===== config.mk =====
export PLATFORM = asap7
export DESIGN_NAME = keypad_scanner
export DESIGN_NICKNAME = d
export VERILOG_FILES = /design/src/rtl/keypad_scanner.sv
export SDC_FILE = /design/constraint.sdc
export NUM_CORES = 1
export LEC_CHECK = 0
export BUFFER_PORTS_ARGS = -buffer_cell BUFx4_ASAP7_75t_R
export CORE_MARGIN = 1.2
export CORE_UTILIZATION = 54
export CORNER = BC
export DETAILED_ROUTE_END_ITERATION = 6
export PLACE_DENSITY = 0.77
export REMOVE_ABC_BUFFERS = 1
export SYNTH_ARGS = -nofsm -noshare
export SYNTH_HDL_FRONTEND = slang
export SYNTH_SLANG_ARGS = --single-unit

===== constraint.sdc =====
# times in ps, capacitances in fF
create_clock -name clk -period 210 [get_ports clk]
set_input_delay 21 -clock clk [delete_from_list [all_inputs] [get_ports clk]]
set_output_delay 21 -clock clk [all_outputs]
set_load 1 [all_outputs]

===== src/rtl/keypad_scanner.sv =====
// rtl/keypad_scanner.sv - 5x3 matrix keypad scanner with debounce and press/release pulses
// Optional: KEYSCAN_MULTIKEY_REJECT_EN treats scans with more than one low row as invalid.
module keypad_scanner #(
    parameter int SETTLE_CYCLES  = 16,
    parameter int DEBOUNCE_SCANS = 4
) (
    input  logic       clk,
    input  logic       rst,
    input  logic       wire1,
    input  logic       wire2,
    input  logic       wire3,
    output logic       wire4,
    output logic       wire5,
    output logic       wire6,
    output logic       wire7,
    output logic       wire8,
    output logic [3:0] key_code,
    output logic       key_down,
    output logic       key_press,
    output logic       key_release
);

    localparam int SW = (SETTLE_CYCLES > 2) ? $clog2(SETTLE_CYCLES) : 2;
    localparam logic [SW-1:0] S_LAST = SW'(SETTLE_CYCLES - 1);
    localparam logic [3:0] DEB = 4'(DEBOUNCE_SCANS);

    logic [2:0]    sync1;
    logic [2:0]    sync2;
    logic [2:0]    c;
    logic [SW-1:0] s;
    logic [4:0]    cols;
    logic [3:0]    best;
    logic [3:0]    prev;
    logic [3:0]    acc;
    logic [3:0]    stable_cnt;
    logic          scan_done;

    logic [3:0] base;
    logic [3:0] col_code;
    logic [3:0] scan_res;
    logic       sample;
    logic       scan_end;

    assign {wire8, wire7, wire6, wire5, wire4} = cols;

    always_comb begin
        base     = {1'b0, c} * 4'd3;
        col_code = 4'd0;
        if (!sync2[0])
            col_code = base + 4'd1;
        else if (!sync2[1])
            col_code = base + 4'd2;
        else if (!sync2[2])
            col_code = base + 4'd3;
        // Columns are visited in ascending order, so the first hit is the lowest code.
        scan_res = (best != 4'd0) ? best : col_code;
        sample   = (s == S_LAST);
        scan_end = sample && (c == 3'd4);
    end

`ifdef KEYSCAN_MULTIKEY_REJECT_EN
    logic [1:0] hits;
    logic [1:0] col_hits;
    logic [2:0] hit_sum;
    logic [1:0] hits_next;

    always_comb begin
        col_hits  = 2'(!sync2[0]) + 2'(!sync2[1]) + 2'(!sync2[2]);
        hit_sum   = {1'b0, hits} + {1'b0, col_hits};
        hits_next = (hit_sum > 3'd2) ? 2'd2 : hit_sum[1:0];
    end
`endif

    always_ff @(posedge clk) begin
        if (rst) begin
            sync1       <= 3'b000;
            sync2       <= 3'b000;
            c           <= 3'd0;
            s           <= '0;
            cols        <= 5'b11110;
            best        <= 4'd0;
            prev        <= 4'd0;
            acc         <= 4'd0;
            stable_cnt  <= 4'd0;
            scan_done   <= 1'b0;
            key_code    <= 4'd0;
            key_down    <= 1'b0;
            key_press   <= 1'b0;
            key_release <= 1'b0;
`ifdef KEYSCAN_MULTIKEY_REJECT_EN
            hits        <= 2'd0;
`endif
        end else begin
            sync1       <= {wire3, wire2, wire1};
            sync2       <= sync1;
            key_press   <= 1'b0;
            key_release <= 1'b0;
            scan_done   <= scan_end;

            if (sample) begin
                s    <= '0;
                c    <= (c == 3'd4) ? 3'd0 : c + 3'd1;
                cols <= {cols[3:0], cols[4]};
                if (scan_end) begin
                    best <= 4'd0;
`ifdef KEYSCAN_MULTIKEY_REJECT_EN
                    hits <= 2'd0;
                    if (hits_next > 2'd1) begin
                        stable_cnt <= 4'd0;
                        prev       <= 4'hF;
                    end else
`endif
                    if (scan_res == prev) begin
                        stable_cnt <= (stable_cnt >= DEB) ? DEB : stable_cnt + 4'd1;
                    end else begin
                        prev       <= scan_res;
                        stable_cnt <= 4'd1;
                    end
                end else begin
                    best <= scan_res;
`ifdef KEYSCAN_MULTIKEY_REJECT_EN
                    hits <= hits_next;
`endif
                end
            end else begin
                s <= s + SW'(1);
            end

            // Acceptance runs one cycle after the scan end so outputs see the settled debounce state.
            if (scan_done && (stable_cnt == DEB) && (prev != acc)) begin
                acc <= prev;
                if (prev != 4'd0) begin
                    key_code  <= prev;
                    key_down  <= 1'b1;
                    key_press <= 1'b1;
                end else begin
                    key_down    <= 1'b0;
                    key_release <= 1'b1;
                end
            end
        end
    end

endmodule


==> results.toml <==
[min_path]
hold-path-endpoint = "sync1[0]"
holdPathStages = 3
worst_hold_startpoint = "wire1"
tightest_hold_check_type = "in2reg"

[synthesis]
synth-async-reset-ratio = 0
synth.yosys.seq_area_share = 0.395
synth.avg_cell_area_um2 = 0.129
netlist_instances = 235
dominantRegCellSynth = "DFFHQNx1"
synth_register_bits = 41
synth_area_um2 = 30.2
yosys.area.top_type_share = 0.395
yosys-top-cells-area = "DFFHQNx1 40%, AND2x2 5.8%, OA211x2 5.8%"
synth.lib_cells_used.distinct = 32
synth.yosys.warnings = 1
cell_accounting_for_the_most_synthesized_area = "DFFHQNx1"

[floorplanning]
die_y_um = 9.88
die_width_um = 9.88
boundary_pins = 17
placement_rows = 27
floorplan.die_area_um2 = 97.7
initial_core_util = 0.561
core-area_um2 = 53.9

[setup_path]
worstReg2RegEnd = "stable_cnt[2]"
regToRegSetupSlack_ps = -14
setup.worst_path.start_class = "flop"
crit_path_end_kind = "flop"
critPathArrivalTime_ps = 256
worst-endpoint-required_ps = 243
timing_worst_setup_path_type = "reg2reg"
reg2regPathDepth = 8
critical_path.max_fanout = 6
worst_reg2reg_path_startpoint = "c[0]"

[timing]
hold_viol_final = 0
timing.final.max_slew_violations = 0
max_slew_margin = 0.839
setup-violations-final = 4
clock.fmax_mhz = 4470
worst-slew-pin-transition_ps = 51.4
grt_setup_unrepaired = "true"
layout_setup_ws_ps = -13.6
fin_worst_skew_ps = 3.58
setup_total_negative_slack_ps = -42.5
final_period_minus_worst_setup_slack_ps = 224
min_period_over_period = 1.06
hold_ws_ps = 8.01

[routing]
vias = 2004
antenna_violating_nets_post_route = 0
wl_um = 470
firstDrtPassIters = 3
route.detailed.wl_per_inst_um = 1.41
vias_per_cell = 6.00
drt_first_iter_violations = 21
drc = 0

[clocking]
buffer_depth_of_the_longest_clock_path = 2
clkSlewWorstSetupHoldPaths_ps = 28
tritoncts = "built"
htree_num_levels = 2
clock-root-buffer = "BUFx2"
numClockSinks = 41
clk_latency_ps = 40
number_of_cts_inserted_buffers = 5

[power]
pwr-share-seq = 0.601
p_switching_w = 0.000117
static-leakage-power_nw = 26.9
switching_share = 0.235
internal_power_w = 0.000382
pwr-share-clk = 0.343
power.combinational.fraction = 0.056
max-vdd-ir-drop_v = 0.00391
powerDensity_nw_per_um2 = 13800

[grt]
use_m2 = 0.131
grt_remaining_overflow = 0
grt_pass1_vias = 1926
maximum_number_of_pins_on_one_net_before_global_route_repair = 16
gr-usage-m3 = 0.131
aggregate_global_route_resource_usage = 0.0620
grt_most_used_layer = "M3"
gr-usage-m4 = 0.0226
grt_pass1_wl_um = 811

[outcome]
failing_checks = "setup timing"
run_status = "complete, but fails checks"

[place]
gp_congestion = 0.535
io_buffers = 16
dp_hpwl_um = 361

[cells_and_area]
nNetsFinal = 284
area.growth.synth_to_final_pct = 19.5
multiInputGateArea_um2 = 15.7
sequential_cell_area_um2 = 12.0
share_of_cells_above_drive_strength_1 = 0.436
filler_cell_count = 284
antennaDiodeCount = 0
fin_util = 0.670

[run]
cap_viol_max_count = 0
## cells in the final DEF, fill, tap and decap left out, types with 2 or more instances in the layout
cell / instances
INVx3: 2
AND4x1: 6
DFFHQNx1: 40
AO31x2: 2
OA211x2: 15
INVx1: 33
AND2x2: 19
XOR2x2: 6
OA21x2: 7
NAND3x1: 2
BUFx2: 9
NOR2x1: 9
OR2x2: 2
AND3x1: 5
XNOR2x2: 2
OAI21x1: 2
BUFx3: 32
AO21x1: 16
OR3x1: 14
NAND2x1: 17
OAI22x1: 4
OR4x1: 2
BUFx4: 16
AOI211x1: 3
AOI21x1: 4
## synth_stat cells, types with 2 or more instances
| master | count |
|---|---|
| OR2x2 | 2 |
| XNOR2x2 | 2 |
| NOR2x1 | 9 |
| OAI22x1 | 4 |
| AO21x1 | 16 |
| OA211x2 | 15 |
| OA21x2 | 7 |
| AND3x1 | 5 |
| INVx1 | 33 |
| BUFx2 | 11 |
| AND2x2 | 20 |
| AOI211x1 | 3 |
| AOI21x1 | 4 |
| DFFHQNx1 | 41 |
| AO31x2 | 2 |
| NAND2x1 | 17 |
| OR4x1 | 2 |
| XOR2x2 | 6 |
| NAND3x1 | 2 |
| BUFx3 | 3 |
| AND4x1 | 6 |
| OAI21x1 | 2 |
| OR3x1 | 14 |
## layer usage
layer / up-vias / routed length, um
M1: 871 / -
M2: 1063 / 196
M3: 61 / 239
M4: 9 / 28
M5: 0 / 6
M6: 0 / 0
M7: - / 0
## sequential cells by signal (all words and copies together), names as in the netlist
| register | cells |
|---|---|
| key_down | 1 |
| best | 4 |
| acc | 4 |
| stable_cnt | 3 |
| c | 3 |
| prev | 4 |
| scan_done | 1 |
| cols | 5 |
| sync1 | 3 |
| key_press | 1 |
| sync2 | 3 |
| s | 4 |
| key_code | 4 |
| key_release | 1 |
## through the flow
step / instances / area [um^2] / power [W] / worst slack [ps]
3_5_place_dp: 321 / 34.9 / 0.000338 / -21.0
3_3_place_gp: 321 / 34.9 / 0.000337 / -18.9
4_1_cts: 334 / 36.1 / 0.000501 / -14.0
2_1_floorplan: 220 / 29.0 / 0.000329 / -34.7
6_report: 334 / 36.1 / 0.000499 / -13.6
5_1_grt: 334 / 36.1 / 0.000510 / -19.1
## worst max-delay path, stage by stage, from the launching register on
cell and delay, ps:
DFFHQNx2 53, BUFx3 18, NOR2x1 8, OA21x2 17, OR4x2 35, NAND3x1 14, AND5x2 32, AO21x2 18
AND3x2 20
## cell families after synthesis
family / synth area share
compound gates: 0.218
xor+xnor: 0.0424
buf+inv: 0.0878
flops: 0.395
simple gates: 0.256
## power by group through the flow
stage / Clock (W) / Combinational (W) / Sequential, W
floorplan: 0 / 0.0000169 / 0.000312
global placement: 0 / 0.0000261 / 0.000311
detailed placement: 0 / 0.0000264 / 0.000311
CTS: 0.000173 / 0.0000279 / 0.000300
global route: 0.000181 / 0.0000294 / 0.000300
finish: 0.000171 / 0.0000281 / 0.000299
## how the worst max path moves through the flow
stage               from             to  slack (ps)  cells after the start
floorplan           c[1]  stable_cnt[2]         -35                      7
global placement    c[0]  stable_cnt[2]         -19                      7
detailed placement  c[0]  stable_cnt[2]         -21                      7
CTS                 c[0]  stable_cnt[2]         -14                      7
global route        c[0]  stable_cnt[0]         -19                      8
finish              c[0]  stable_cnt[2]         -14                      8
## timing repair
item | 4_1_cts | 5_1_grt
setup endpoints to repair | 4 | 4
hold endpoints to repair | 9 | 0
setup buffers | 1 | 0
hold buffers | 4 | 0
pin swaps | 6 | 3
resized for setup | 1 | 1
## cell type report
type | instances | area share
Sequential cell | 41 | 0.331
Clock buffer | 6 | 0.0165
Multi-Input combinational cell | 146 | 0.434
Timing Repair Buffer | 52 | 0.131
Clock inverter | 2 | 0.00403
Tap cell | 54 | 0.0436
Inverter | 33 | 0.0399
No activity file was read; power rests on OpenSTA's default activity.
